==> config.mk <==
export PLATFORM = asap7
export DESIGN_NAME = csc_pack
export DESIGN_NICKNAME = d
export VERILOG_FILES = /design/src/rtl/stream_pkg.sv /design/src/rtl/stream_buf2.sv /design/src/rtl/csc_pack.sv
export SDC_FILE = /design/constraint.sdc
export NUM_CORES = 1
export LEC_CHECK = 0
export ABC_AREA = 1
export BUFFER_PORTS_ARGS = -buffer_cell BUFx2_ASAP7_75t_R
export CORE_MARGIN = 1.2
export CORE_UTILIZATION = 30
export CORNER = TC
export CTS_CLUSTER_SIZE = 8
export DETAILED_ROUTE_END_ITERATION = 12
export PLACE_DENSITY = 0.56
export SLEW_MARGIN = 0
export SYNTH_ARGS = -nofsm -noshare
export SYNTH_HDL_FRONTEND = slang
export SYNTH_HIERARCHICAL = 1
export SYNTH_MINIMUM_KEEP_SIZE = 0
export SYNTH_SLANG_ARGS = --single-unit
==> constraint.sdc <==
# times in ps, capacitances in fF
create_clock -name clk -period 756 [get_ports clk]
set_input_delay 151.2 -clock clk [delete_from_list [all_inputs] [get_ports clk]]
set_output_delay 151.2 -clock clk [all_outputs]
set_load 2 [all_outputs]
==> src/rtl/stream_pkg.sv <==
// Flag bit positions and widths shared by all valid/busy stream stages.
package stream_pkg;
   localparam int MF_A = 3;
   localparam int MF_F = 2;
   localparam int MF_L = 1;
   localparam int MF_V = 0;
   localparam int SF_B = 0;
   localparam int SF_X = 1;
   localparam int MFW  = 4;
   localparam int SFW  = 2;
endpackage

==> src/rtl/stream_buf2.sv <==
// Two-entry FIFO between a stream producer and a valid/busy consumer; push lands
// on the output the next cycle, and full gates the producer so the head never changes under a stall.
module stream_buf2 #(
   parameter int DW = 8
) (
   input  logic          clk,
   input  logic          rst_n,
   input  logic [DW-1:0] din,
   input  logic          push,
   input  logic          pop,
   output logic [DW-1:0] dout,
   output logic          vld,
   output logic          full
);
   logic [DW-1:0] head;
   logic [DW-1:0] tail;
   logic [1:0]    count;
   logic          do_push;
   logic          do_pop;

   assign vld     = (count != 2'd0);
   assign full    = (count == 2'd2);
   assign dout    = head;
   assign do_push = push & ~full;
   assign do_pop  = pop & vld;

   always_ff @(posedge clk or negedge rst_n) begin
      if (!rst_n) begin
         head  <= '0;
         tail  <= '0;
         count <= 2'd0;
      end else begin
         unique case ({do_push, do_pop})
            2'b10: begin
               if (count == 2'd0) head <= din;
               else               tail <= din;
               count <= count + 2'd1;
            end
            2'b01: begin
               head  <= tail;
               count <= count - 2'd1;
            end
            // Only reachable at count 1: the new beat replaces the departing head.
            2'b11: head <= din;
            default: ;
         endcase
      end
   end
endmodule

==> src/rtl/csc_pack.sv <==
// Joins three signed channels into one rounded, saturated pixel stream; output valid one cycle
// after the join fires, and upstream is held busy while the 2-entry output buffer is full.
module csc_pack
   import stream_pkg::*;
#(
   parameter int W  = 16,
   parameter int SH = 2,
   parameter int OW = 8,
   parameter int CW = 16
) (
   input  logic            clk,
   input  logic            rst_n,
   input  logic [W-1:0]    y0,
   input  logic [W-1:0]    y1,
   input  logic [W-1:0]    y2,
   input  logic [MFW-1:0]  y0_mflags,
   input  logic [MFW-1:0]  y1_mflags,
   input  logic [MFW-1:0]  y2_mflags,
   output logic [SFW-1:0]  y0_sflags,
   output logic [SFW-1:0]  y1_sflags,
   output logic [SFW-1:0]  y2_sflags,
   output logic [3*OW-1:0] z_d0,
   output logic [MFW-1:0]  z_mflags,
   input  logic [SFW-1:0]  z_sflags,
   output logic            err,
   output logic [CW-1:0]   sat_cnt,
   input  logic            clr
);
   localparam int DW = 3*OW + 3;
   localparam logic signed [W:0] HALF = {{W{1'b0}}, 1'b1} << (SH-1);
   localparam logic signed [W:0] MAXV = {{(W+1-OW){1'b0}}, {OW{1'b1}}};

   // Returns {sat, value}: round half up, then clamp to the unsigned output range.
   function automatic logic [OW:0] rnd_sat(input logic [W-1:0] y);
      logic signed [W:0] t;
      t = ($signed({y[W-1], y}) + HALF) >>> SH;
      if (t[W])           rnd_sat = {1'b1, {OW{1'b0}}};
      else if (t > MAXV)  rnd_sat = {1'b1, {OW{1'b1}}};
      else                rnd_sat = {1'b0, t[OW-1:0]};
   endfunction

   logic [2:0][W-1:0]  ych;
   logic [2:0][OW-1:0] c;
   logic [2:0]         sat;
   logic [1:0]         nsat;
   logic [CW:0]        sum;
   logic               fire;
   logic               full;
   logic               vld;
   logic               pop;
   logic               mismatch;
   logic [DW-1:0]      din;
   logic [DW-1:0]      dout;
   logic               unused_ok;

   assign ych = {y2, y1, y0};

   always_comb begin
      c   = '0;
      sat = '0;
      for (int i = 0; i < 3; i++) {sat[i], c[i]} = rnd_sat(ych[i]);
   end

   assign fire = y0_mflags[MF_V] & y1_mflags[MF_V] & y2_mflags[MF_V] & ~full;
   assign y0_sflags = {1'b0, ~fire};
   assign y1_sflags = {1'b0, ~fire};
   assign y2_sflags = {1'b0, ~fire};

   assign mismatch = (y0_mflags[MF_F] != y1_mflags[MF_F]) | (y0_mflags[MF_F] != y2_mflags[MF_F])
                   | (y0_mflags[MF_L] != y1_mflags[MF_L]) | (y0_mflags[MF_L] != y2_mflags[MF_L]);

   assign nsat = {1'b0, sat[0]} + {1'b0, sat[1]} + {1'b0, sat[2]};
   assign sum  = {1'b0, sat_cnt} + {{(CW-1){1'b0}}, nsat};

   always_ff @(posedge clk or negedge rst_n) begin
      if (!rst_n) begin
         err     <= 1'b0;
         sat_cnt <= '0;
      end else begin
         if (clr)                  err <= 1'b0;
         else if (fire & mismatch) err <= 1'b1;

         if (clr)       sat_cnt <= fire ? {{(CW-2){1'b0}}, nsat} : '0;
         else if (fire) sat_cnt <= sum[CW] ? {CW{1'b1}} : sum[CW-1:0];
      end
   end

   assign din = {y0_mflags[MF_A], y0_mflags[MF_F], y0_mflags[MF_L], c[2], c[1], c[0]};
   assign pop = vld & ~z_sflags[SF_B];

   stream_buf2 #(.DW(DW)) u_buf (
      .clk  (clk),
      .rst_n(rst_n),
      .din  (din),
      .push (fire),
      .pop  (pop),
      .dout (dout),
      .vld  (vld),
      .full (full)
   );

   assign z_d0     = dout[3*OW-1:0];
   assign z_mflags = {dout[DW-1:DW-3], vld};

   assign unused_ok = ^{z_sflags[SF_X], y1_mflags[MF_A], y2_mflags[MF_A]};
endmodule
# Word level (Yosys, flattened, before mapping)
# Cells that the tools add are included.
# word_totals
reg_bits	73
# classes
eq_ne	9
addsub	8
order_cmp	3
muxes	15
bitwise	14
n_reduce_logical	8
# op_table
op	count
27-bit case mux with 3 select lines	1
9-bit two-way mux	6
16-bit by 3-bit adder with 17-bit output (second input constant)	3
16-bit two-way mux	3
15-bit by 9-bit greater-than comparator with 1-bit output (second input constant)	3
27-bit two-way mux	1
16-bit by 2-bit adder with 17-bit output	1
2-bit nonzero test	4
1-bit AND	7
2-bit equality test (second input constant)	3
1-bit != test	4
1-bit inverter	4
2-bit case mux with 2 select lines	1
2-bit AND reduction	2
1-bit OR	3
3-bit nonzero test	1
1-bit by 1-bit adder with 2-bit output	1
2-bit by 1-bit adder with 2-bit output	1
2-bit by 1-bit adder with 2-bit output (second input constant)	1
2-bit by 1-bit equality test with 1-bit output (second input constant)	1
2-bit logical NOT	1
1-bit two-way mux	2
2-bit two-way mux	1
2-bit by 1-bit != test with 1-bit output (second input constant)	1
2-bit by 1-bit subtractor with 2-bit output (second input constant)	1

# Logic depth before layout (Yosys ltp)
# Gate-level depths: netlist of run 1.
# logic_depth
word_depth	10
depth_mapped	19
depth_no_buf	18

# By module
# Netlist of run 1, hierarchy kept.
# by_module_without_submodules
module	cells_each	seq_area_each_um2	area_per_inst_um2	n_inst
stream_buf2	310	21.228	43.798	1
csc_pack	321	6.444	37.850	1

# Worst setup path after synthesis of run 1
# Ideal clock, no wire load.
# synth_path
path_type	input to register
start	input y0[1]
end	register sat_cnt[14]
slack_ps	106.2
path_buffers	1
stages	17
arrival_ps	622.8
setup_time_ps	27.0
path_cell_list	AND2x2 > AND3x1 > NAND3x1 > AO21x1 > BUFx2 > INVx1 > NOR2x1 > FAx1 > NAND2x1 > FAx1 > NAND2x1 > NOR2x1 > AND3x2 > NAND2x1 > NOR2x1 > AOI21x1 > OAI22x1
# synth_between
elab_chain_len	10
# synth_rtl
element	line	source
start: declaration	csc_pack.sv:13	input logic [W-1:0] y0,
16-bit by 3-bit adder with 17-bit output (*)	csc_pack.sv:36	t = ($signed({y[W-1], y}) + HALF) >>> SH;
15-bit by 9-bit greater-than comparator with 1-bit output	csc_pack.sv:38	else if (t > MAXV) rnd_sat = {1'b1, {OW{1'b1}}};
9-bit two-way mux	csc_pack.sv:38	
9-bit two-way mux (*)	csc_pack.sv:37	if (t[W]) rnd_sat = {1'b1, {OW{1'b0}}};
1-bit by 1-bit adder with 2-bit output (*)	csc_pack.sv:72	assign nsat = {1'b0, sat[0]} + {1'b0, sat[1]} + {1'b0, sat[2]};
2-bit by 1-bit adder with 2-bit output (*)	csc_pack.sv:72	
16-bit by 2-bit adder with 17-bit output (*)	csc_pack.sv:73	assign sum = {1'b0, sat_cnt} + {{(CW-1){1'b0}}, nsat};
16-bit two-way mux (*) (2 in series)	csc_pack.sv:84	else if (fire) sat_cnt <= sum[CW] ? {CW{1'b1}} : sum[CW-1:0];
16-bit two-way mux (*)	csc_pack.sv:83	if (clr) sat_cnt <= fire ? {{(CW-2){1'b0}}, nsat} : '0;
end signal: assignment	csc_pack.sv:83	
end signal: assignment	csc_pack.sv:84	
end: declaration	csc_pack.sv:26	output logic [CW-1:0] sat_cnt,
# Mark *: on every way between the ends. The rest lies on a longest branch, timed or not. The select of a mux whose other input is x is not followed.
# A chain may end at the register's enable or synchronous reset.

# Worst setup path after layout of run 1
# layout_path
start	input y2[3]
end	register sat_cnt[14]
# layout_between
elab_chain_len	9
# layout_rtl
element	line	source
start: declaration	csc_pack.sv:15	input logic [W-1:0] y2,
16-bit by 3-bit adder with 17-bit output (*)	csc_pack.sv:36	
15-bit by 9-bit greater-than comparator with 1-bit output	csc_pack.sv:38	
9-bit two-way mux	csc_pack.sv:38	
9-bit two-way mux (*)	csc_pack.sv:37	
2-bit by 1-bit adder with 2-bit output (*)	csc_pack.sv:72	
16-bit by 2-bit adder with 17-bit output (*)	csc_pack.sv:73	
16-bit two-way mux (*) (2 in series)	csc_pack.sv:84	
16-bit two-way mux (*)	csc_pack.sv:83	
# Marks and branches as above.

==> impl_metrics.yaml, run 1 <==
setup_path:
  r2r_end: "u_buf/dout[14]"
  critical_path.max_fanout: 9
  worstSetupPathType: "primary input to flop"
  crit_buf_inv: 1
  arrival_ps: 700
  timing.rr.start: "u_buf/count[0]"
  cpMostUsedCell: "NAND2x1"
  r2r_cells: 8
  crit_slowest_cell: "FAx1"
  required_ps: 813
  crit_chain: "BUFx2, NAND2x1, NOR2x2, NAND2x2, NOR2x2, XOR2x2, NAND3x2, NOR2x2, FAx1, NAND2x1, FAx1, NAND2x1, NOR2x1, AND3x2, NAND2x1, NOR2x1, AOI21x1, OAI22x1"
  reg2reg_slack_ps: 250
  worst_setup_path_end_kind: "flop"
  crit_family: "simple AND/OR/NAND/NOR gates"
  max_stage_delay_ps: 89
  cp-start-kind: "primary input"
sta:
  finClkSkew_ps: 4.85
  worst_pin_slew_ps: 197
  hold_viol_final: 0
  period_needed_ps: 643
  maxSlewViolCount: 0
  tns_ps: 0
  rsz0062_at_grt: "false"
  fmax_mhz: 1550
  slew_headroom_pct: 38.3
  whs_ps: 57.4
  fin_crit_sh_pct: 85.1
  setup_slack_ps: 113
  finalSetupViolCount: 0
placed_design:
  gp_congestion: 0.517
  post-place-ws_ps: 43.4
  port_buffers: 106
  hpwl_mm: 1.23
yosys:
  synth_common_cells: "95 x INVx1, 92 x AOI21x1, 73 x DFFASRHQNx1, 59 x NOR2x1, 51 x NAND2x1"
  avgSynthCellArea_sq_um: 0.129
  synth-seq-cells: 73
  synth_cell_types: 36
  syn_inst: 631
  seq_area_frac_synth_pct: 33.9
  post-synth-top-area-cell: "DFFASRHQNx1"
  syn_area_sq_um: 81.6
  yosysMostFrequentCell: "INVx1"
  yosys_warnings: 33
  synth_top_area_share_pct: 33.9
  async_flop_share_pct: 100
  synth.area.top_cells: "DFFASRHQNx1 34%, AOI21x1 13%, NOR2x1 6.3%, OAI21x1 5.7%, NAND2x1 5.5%"
  ys.flop_type: "DFFASRHQNx1"
floorplanning:
  chipWidth_um: 18.9
  core_area_sq_um: 266
  die_area_sq_um: 357
  start_util_pct: 30.7
  ioPinCount: 116
  die_y_um: 18.9
  rows: 60
hold_path:
  hold_end: "sat_cnt[15]"
  hold_depth: 1
  hold_start: "sat_cnt[15]"
  hold_path_class: "flop to flop"
layout:
  n_antenna_cell: 0
  final_util_pct: 35.9
  syn2layout_area_growth_pct: 16.9
  drive_gt1_share_pct: 28.8
  final_nets: 865
power_and_ir_drop:
  p_per_area_nw_per_um2: 5650
  ir_worst_vdd_uv: 2290
  totalPowerFinal_mw: 0.539
  leakage_nw: 61.6
cts:
  cts.sink_count: 73
  h-tree-depth: 3
  hold_buffers: 0
  clk_path_buf_depth: 2
  cts.root.buffer_cell: "BUFx4"
  cts_made_buffers: 9
  clk_latency_ps: 67
  postCtsSetupRepairBufs: 0
  cts_tree: "done"
  clk_pin_slew_worst_paths_ps: 25
  ctsResizeCount: 0
route:
  drc: 0
  drt-vias-per-instance: 6.00
  antenna_left: 0
  wl_mm: 1.63
  first_pass_iters: 4
  wl_per_cell_um: 1.77
  num_vias: 5531
  drt_iter0_markers: 47
global_route:
  grt_pass1_wl_mm: 2.68
  globalRoutem3Util_pct: 10.9
  gr-total-overflow: 0
  grt_max_degree: 57
  grt_util_m2_pct: 13.2
  first_global_vias: 5455
  top_usage_layer: "M2"
  use_m4_pct: 1.64
  track_usage_pct: 5.70
status:
  status: "complete, no violations"
flow_run:
  maxCapViolCount: 0
power by group:
part | internal [mW] | leakage (nW) | switching [mW]
Sequential | 0.171 | 12.6 | 0.0307
Combinational | 0.117 | 47.2 | 0.148
Clock | 0.0256 | 1.71 | 0.0462
Total | 0.314 | 61.6 | 0.225
how the worst max path moves through the flow:
stage                     startpoint           to  slack [ps]  depth (start not counted)
after floorplan                y0[1]  sat_cnt[14]         106                         17
after global placement         y1[5]  sat_cnt[14]          46                         17
after detailed placement       y1[5]  sat_cnt[14]          43                         17
after CTS                      y1[5]  sat_cnt[14]         111                         17
after global routing           y2[3]  sat_cnt[14]          83                         18
final                          y2[3]  sat_cnt[14]         113                         18
sequential cells by signal (all words and copies together), names as in the netlist:
signal	cells
u_buf/dout	27
err	1
u_buf/count	2
sat_cnt	16
u_buf/tail	27
cell families after synthesis:
family                     synth area share [%]
AOI/OAI and AO/OA                          25.3
other                                     0.161
xor gates and xnor gates                   6.70
buffers and inverters                      8.54
adders and majority gates                 0.500
and+or+nand+nor                            25.0
DFF                                        33.9
metrics by stage:
| step | instances | instance area [sq um] |
|---|---|---|
| 2_1_floorplan | 704 | 84.8 |
| 3_3_place_gp | 907 | 94.0 |
| 3_5_place_dp | 907 | 94.0 |
| 4_1_cts | 922 | 95.4 |
| 5_1_grt | 922 | 95.4 |
| 6_report | 922 | 95.4 |
area by class of cell:
class	count	area, sq um
fillers	1367	170
multi-input cells	427	46.9
flip-flops and latches	73	27.7
repair buffers	111	8.16
inverters	100	4.45
well taps	120	3.50
tie cells	76	3.32
clock buffers	9	0.919
clock inverters	6	0.539
per-layer routing:
layer	up-vias	wire (um)
M3	197	759
M6	0	0
M7	-	0
M2	3007	695
M5	0	74
M1	2255	-
M4	72	102
layout by cell type, fill, tap and decap left out, types with 2 or more instances in the layout:
master	instances
NOR2x2	8
NOR2x1	59
AO21x1	42
AOI21x1	92
TIELOx1	3
OAI22x1	3
NAND2x1	51
DFFASRHQNx1	73
XNOR2x2	14
AND2x2	36
OA21x2	7
AND4x1	6
BUFx2	106
INVx6	2
BUFx3	5
INVx3	3
OAI21x1	40
INVx1	95
NAND2x2	12
NAND3x1	8
NOR3x1	3
BUFx4	9
TIEHIx1	73
XOR2x2	19
AO22x1	3
FAx1	2
INVx2	5
AND3x1	14
(Power assumes the default switching activity.)
==> run 2: changes to the inputs <==
--- a/config.mk
+++ b/config.mk
@@ -12,7 +12,7 @@
 export CORNER = TC
 export CTS_CLUSTER_SIZE = 8
 export DETAILED_ROUTE_END_ITERATION = 12
-export PLACE_DENSITY = 0.56
+export PLACE_DENSITY = 0.59
 export SLEW_MARGIN = 0
 export SYNTH_ARGS = -nofsm -noshare
 export SYNTH_HDL_FRONTEND = slang
==> run 2 against run 1 <==
Utilization about the same. Fmax increased by 0.34%. Highest routed layer unchanged. Via count increased by 2.1%. Sequential share of layout area about the same.
==> impl_metrics.yaml, run 2 (synthesized netlist as in run 1, its figures left out) <==
status:
  status: "complete, no violations"
flow_run:
  maxCapViolCount: 0
power_and_ir_drop:
  power_frac_seq_pct: 37.5
  totalPowerFinal_mw: 0.538
  swShare_pct: 41.6
  ir_worst_vdd_uv: 3010
  leakage_nw: 61.8
  cell_internal_pwr_mw: 0.315
  pwr-share-comb_pct: 49.1
  p_per_area_nw_per_um2: 5630
  clock_power_share_pct: 13.4
  p_sw_mw: 0.224
cts:
  postCtsSetupRepairBufs: 0
  clk_path_buf_depth: 2
  h-tree-depth: 3
  cts.sink_count: 73
  hold_buffers: 0
  clk_latency_ps: 66
  ctsResizeCount: 0
  cts_tree: "done"
  cts_made_buffers: 9
  clk_pin_slew_worst_paths_ps: 25
  cts.root.buffer_cell: "BUFx4"
route:
  dr_wl_m3_um: 748
  first_pass_iters: 3
  num_vias: 5647
  antenna_left: 0
  drc: 0
  drt_iter0_markers: 68
  m2Wirelength_um: 693
  wl_m4_um: 114
  drt-vias-per-instance: 6.12
  wl_per_cell_um: 1.76
  wl_mm: 1.63
sta:
  whs_ps: 58.0
  hold_viol_final: 0
  rsz0062_at_grt: "false"
  fin_crit_sh_pct: 84.8
  slew_headroom_pct: 23.3
  tns_ps: 0
  finalSetupViolCount: 0
  maxSlewViolCount: 0
  worst_pin_slew_ps: 246
  fmax_mhz: 1560
  period_needed_ps: 641
  finClkSkew_ps: 4.98
placed_design:
  hpwl_mm: 1.23
  place_area_sq_um: 94.0
  gp_congestion: 0.524
  port_buffers: 106
setup_path:
  crit_buf_inv: 1
  arrival_ps: 699
  critical_path.max_fanout: 9
  crit_slowest_cell: "FAx1"
  crit_family: "simple AND/OR/NAND/NOR gates"
  cpMostUsedCell: "NAND2x1"
  crit_chain: "BUFx2, NAND2x1, NOR2x2, NAND2x2, NOR2x2, XOR2x2, NAND3x2, NOR2x2, FAx1, NAND2x1, FAx1, NAND2x1, NOR2x1, AND3x2, NAND2x1, NOR2x1, AOI21x1, OAI22x1"
  worstSetupPathType: "primary input to flop"
  max_stage_delay_ps: 90
  required_ps: 814
  worst_setup_path_end_kind: "flop"
  cp-start-kind: "primary input"
layout:
  drive_gt1_share_pct: 28.9
  syn2layout_area_growth_pct: 17.0
  layout_common_cells: "107 x BUFx2, 95 x INVx1, 92 x AOI21x1, 73 x DFFASRHQNx1, 73 x TIEHIx1"
  final_nets: 865
  final_util_pct: 35.9
  design_area_sq_um: 95.6
  mostFrequentLayoutCell: "BUFx2"
  n_antenna_cell: 0
floorplanning:
  core_area_sq_um: 266
  start_util_pct: 30.7
  chipWidth_um: 18.9
  die_area_sq_um: 357
  die_y_um: 18.9
  rows: 60
  ioPinCount: 116
global_route:
  grt_util_m2_pct: 13.1
  grt_pass1_wl_mm: 2.61
  globalRoutem3Util_pct: 10.2
  top_usage_layer: "M2"
  first_global_vias: 5291
  gr-total-overflow: 0
  use_m4_pct: 1.92
  grt_max_degree: 67
  track_usage_pct: 5.54
hold_path:
  hold_path_class: "flop to flop"
-- run 2: power by group through the flow --
stage	sequential (mW)	combinational (mW)	clock [mW]
6_report	0.202	0.264	0.0724
5_1_grt	0.205	0.281	0.0775
4_1_cts	0.202	0.268	0.0739
3_3_place_gp	0.205	0.267	0
3_5_place_dp	0.205	0.268	0
2_1_floorplan	0.200	0.224	0
-- run 2: layer usage --
| layer | vias up | part of all wire, % |
|---|---|---|
| M5 | 0 | 4.3 |
| M6 | 0 | 0 |
| M2 | 3093 | 43 |
| M3 | 228 | 46 |
| M7 | - | 0 |
| M1 | 2256 | - |
| M4 | 70 | 7.0 |
-- run 2: worst paths after layout --
kind | endpoint | slack [ps] | cells after the start | startpoint
worst max-delay path | sat_cnt[7] | 115 | 18 | y2[3]
min in group asynchronous | sat_cnt[14] | 77 | 1 | rst_n
worst min register to register | sat_cnt[15] | 58 | 1 | sat_cnt[15]
max in group asynchronous | u_buf/dout[13] | 548 | 2 | rst_n
worst max register to register | u_buf/dout[18] | 261 | 8 | u_buf/count[0]
worst min-delay path | sat_cnt[15] | 58 | 1 | sat_cnt[15]
-- run 2: cell type report --
| type | count | area [sq um] |
|---|---|---|
| multi-input combinational | 427 | 46.9 |
| clock inverter | 6 | 0.525 |
| clock buffer | 10 | 0.991 |
| inverter | 100 | 4.45 |
| fill | 1402 | 170 |
| tap | 120 | 3.50 |
| timing repair buffer | 111 | 8.22 |
| tie | 76 | 3.32 |
| sequential | 73 | 27.7 |
-- run 2: worst register-to-register path: cells and delay by family (launching register included) --
kind | cells | stage delay, ps
AND/OR/NAND/NOR | 4 | 276
AO/OA/AOI/OAI | 2 | 56
buffers and inverters | 2 | 67
flip-flops | 1 | 90
-- run 2: through the flow --
| stage | cells | worst slack (ps) |
|---|---|---|
| 2_1_floorplan | 704 | 106 |
| 3_3_place_gp | 907 | 46.5 |
| 3_5_place_dp | 907 | 43.6 |
| 4_1_cts | 923 | 113 |
| 5_1_grt | 923 | 88.5 |
| 6_report | 923 | 115 |
==> run 3: changes to the inputs <==
--- a/config.mk
+++ b/config.mk
@@ -5,14 +5,14 @@
 export SDC_FILE = /design/constraint.sdc
 export NUM_CORES = 1
 export LEC_CHECK = 0
-export ABC_AREA = 1
+export ABC_AREA = 0
 export BUFFER_PORTS_ARGS = -buffer_cell BUFx2_ASAP7_75t_R
 export CORE_MARGIN = 1.2
 export CORE_UTILIZATION = 30
 export CORNER = TC
 export CTS_CLUSTER_SIZE = 8
 export DETAILED_ROUTE_END_ITERATION = 12
-export PLACE_DENSITY = 0.59
+export PLACE_DENSITY = 0.6
 export SLEW_MARGIN = 0
 export SYNTH_ARGS = -nofsm -noshare
 export SYNTH_HDL_FRONTEND = slang
==> constraint.sdc (replaced) <==
# times in ps, capacitances in fF
create_clock -name clk -period 590 [get_ports clk]
set_input_delay 118 -clock clk [delete_from_list [all_inputs] [get_ports clk]]
set_output_delay 118 -clock clk [all_outputs]
set_load 2 [all_outputs]
==> run 3 against run 2 <==
Worst setup slack worse by 64 ps. Count of clock-buffer cells in the layout shrank 1. Non-clock buffer count increased by 36. Largest power group unchanged. Highest routed layer unchanged.
==> impl_metrics.yaml, run 3 <==
status:
  status: "complete, no violations"
setup_path:
  worst_setup_path_end_kind: "flop"
  arrival_ps: 598
  critical_path.max_fanout: 4
  cp-start-kind: "primary input"
  worstSetupPathType: "primary input to flop"
  required_ps: 649
global_route:
  first_global_vias: 4815
  grt_pass1_wl_mm: 2.32
  gr-total-overflow: 0
  track_usage_pct: 5.54
  grt_max_degree: 55
layout:
  final_nets: 776
  final_util_pct: 37.7
  drive_gt1_share_pct: 40.5
  syn2layout_area_growth_pct: 23.8
  layout_common_cells: "106 x BUFx2, 73 x DFFASRHQNx1, 73 x TIEHIx1, 72 x OA21x2, 64 x INVx1"
  n_antenna_cell: 0
  mostFrequentLayoutCell: "BUFx2"
sta:
  period_needed_ps: 539
  tns_ps: 0
  finalSetupViolCount: 0
  worst_pin_slew_ps: 210
  slew_headroom_pct: 34.4
  finClkSkew_ps: 4.97
  fin_crit_sh_pct: 91.3
  hold_viol_final: 0
  rsz0062_at_grt: "false"
  maxSlewViolCount: 0
  fmax_mhz: 1860
cts:
  hold_buffers: 0
  clk_pin_slew_worst_paths_ps: 25
  postCtsSetupRepairBufs: 0
  h-tree-depth: 3
  ctsResizeCount: 0
  cts.sink_count: 73
  cts_made_buffers: 9
  cts.root.buffer_cell: "BUFx4"
  clk_path_buf_depth: 2
  clk_latency_ps: 65
  cts_tree: "done"
power_and_ir_drop:
  totalPowerFinal_mw: 0.631
  power_frac_seq_pct: 41.3
  ir_worst_vdd_uv: 2390
  cell_internal_pwr_mw: 0.394
  pwr-share-comb_pct: 43.9
  p_per_area_nw_per_um2: 7260
  leakage_nw: 62.9
  swShare_pct: 37.6
  p_sw_mw: 0.237
  clock_power_share_pct: 14.8
hold_path:
  hold_path_class: "flop to flop"
floorplanning:
  die_area_sq_um: 313
  chipWidth_um: 17.7
  die_y_um: 17.7
  core_area_sq_um: 230
  start_util_pct: 30.5
  rows: 56
  ioPinCount: 116
route:
  first_pass_iters: 2
  drt_iter0_markers: 105
  wl_per_cell_um: 1.72
  drc: 0
  wl_mm: 1.42
  num_vias: 5108
  drt-vias-per-instance: 6.18
  antenna_left: 0
yosys:
  ys.flop_type: "DFFASRHQNx1"
  async_flop_share_pct: 100
  syn_area_sq_um: 70.1
  seq_area_frac_synth_pct: 39.5
  yosysMostFrequentCell: "DFFASRHQNx1"
  syn_inst: 508
  synth_cell_types: 39
  avgSynthCellArea_sq_um: 0.138
  synth_common_cells: "73 x DFFASRHQNx1, 72 x OA21x2, 64 x INVx1, 62 x NAND2x1, 28 x AOI22x1"
  yosys_warnings: 33
  synth-seq-cells: 73
  post-synth-top-area-cell: "DFFASRHQNx1"
  synth_top_area_share_pct: 39.5
  synth.area.top_cells: "DFFASRHQNx1 39%, OA21x2 10%, NAND2x1 7.7%, AOI22x1 5.8%, INVx1 4.0%"
placed_design:
  port_buffers: 106
  hpwl_mm: 1.05
  gp_congestion: 0.512
flow_run:
  maxCapViolCount: 0
==> run 3: logic make-up after synthesis <==
logic type,after synthesis,share of synthesized area [%]
buffers and inverters,97,8.71
adders and majority gates,2,0.582
other,3,0.187
AOI/OAI and AO/OA,152,24.7
xor gates and xnor gates,22,5.05
DFF,73,39.5
and+or+nand+nor,159,21.3
==> run 3: critical path, cell delays in order <==
cell and delay, ps:
BUFx2 15, AND5x1 46, AND3x1 32, XOR2x2 28, OR3x1 38, NOR2x2 15
FAx1 57, NAND2x1 24, FAx1 35, INVx1 22, OR3x1 40, OR4x1 48
OR5x1 43, OA211x2 32
==> run 3: area by class of cell <==
type,count,area [sq um]
Clock buffer,9,0.919
Clock inverter,7,0.860
Fill cell,1163,143
Inverter,67,3.00
Multi-Input combinational cell,335,36.3
Sequential cell,73,27.7
Tap cell,112,3.27
Tie cell,76,3.32
Timing Repair Buffer,147,11.5
==> run 3: layer usage <==
layer	wire [um]	vias up	global-route usage [%]	share of wire, %
M1	-	2063	-	-
M2	607	2773	12.9	43
M3	649	213	10.4	46
M4	118	59	2.54	8.3
M5	46	0	1.38	3.2
M6	0	0	0	0
M7	0	-	0	0
==> run 3: final timing paths <==
check | start | end | slack, ps | cells past startpoint
setup reg to reg | u_buf/count[1] | u_buf/dout[20] | 185 | 8
hold reg to reg | u_buf/dout[0] | u_buf/dout[0] | 56 | 1
min in group asynchronous | rst_n | u_buf/dout[0] | 83 | 1
setup / recovery | y2[10] | sat_cnt[13] | 51 | 14
max in group asynchronous | rst_n | u_buf/dout[18] | 366 | 2
hold / removal | u_buf/dout[0] | u_buf/dout[0] | 56 | 1
==> run 3: power groups by stage <==
stage               combinational [mW]  clock (mW)  sequential [mW]
global placement                 0.277           0            0.265
CTS                              0.281      0.0968            0.261
global route                     0.295       0.101            0.265
detailed placement               0.280           0            0.266
floorplan                        0.228           0            0.260
finish                           0.277      0.0934            0.260
==> run 3: metrics by stage <==
| stage | hold slack, ps | setup slack, ps | cells | cell area, sq um |
|---|---|---|---|---|
| floorplan | 55.2 | -7.37 | 581 | 73.4 |
| global placement | 57.0 | -17.7 | 809 | 84.8 |
| detailed placement | 57.3 | -17.0 | 810 | 85.1 |
| CTS | 56.4 | 53.6 | 826 | 86.8 |
| global route | 57.4 | 40.2 | 826 | 86.8 |
| finish | 55.9 | 51.3 | 826 | 86.8 |
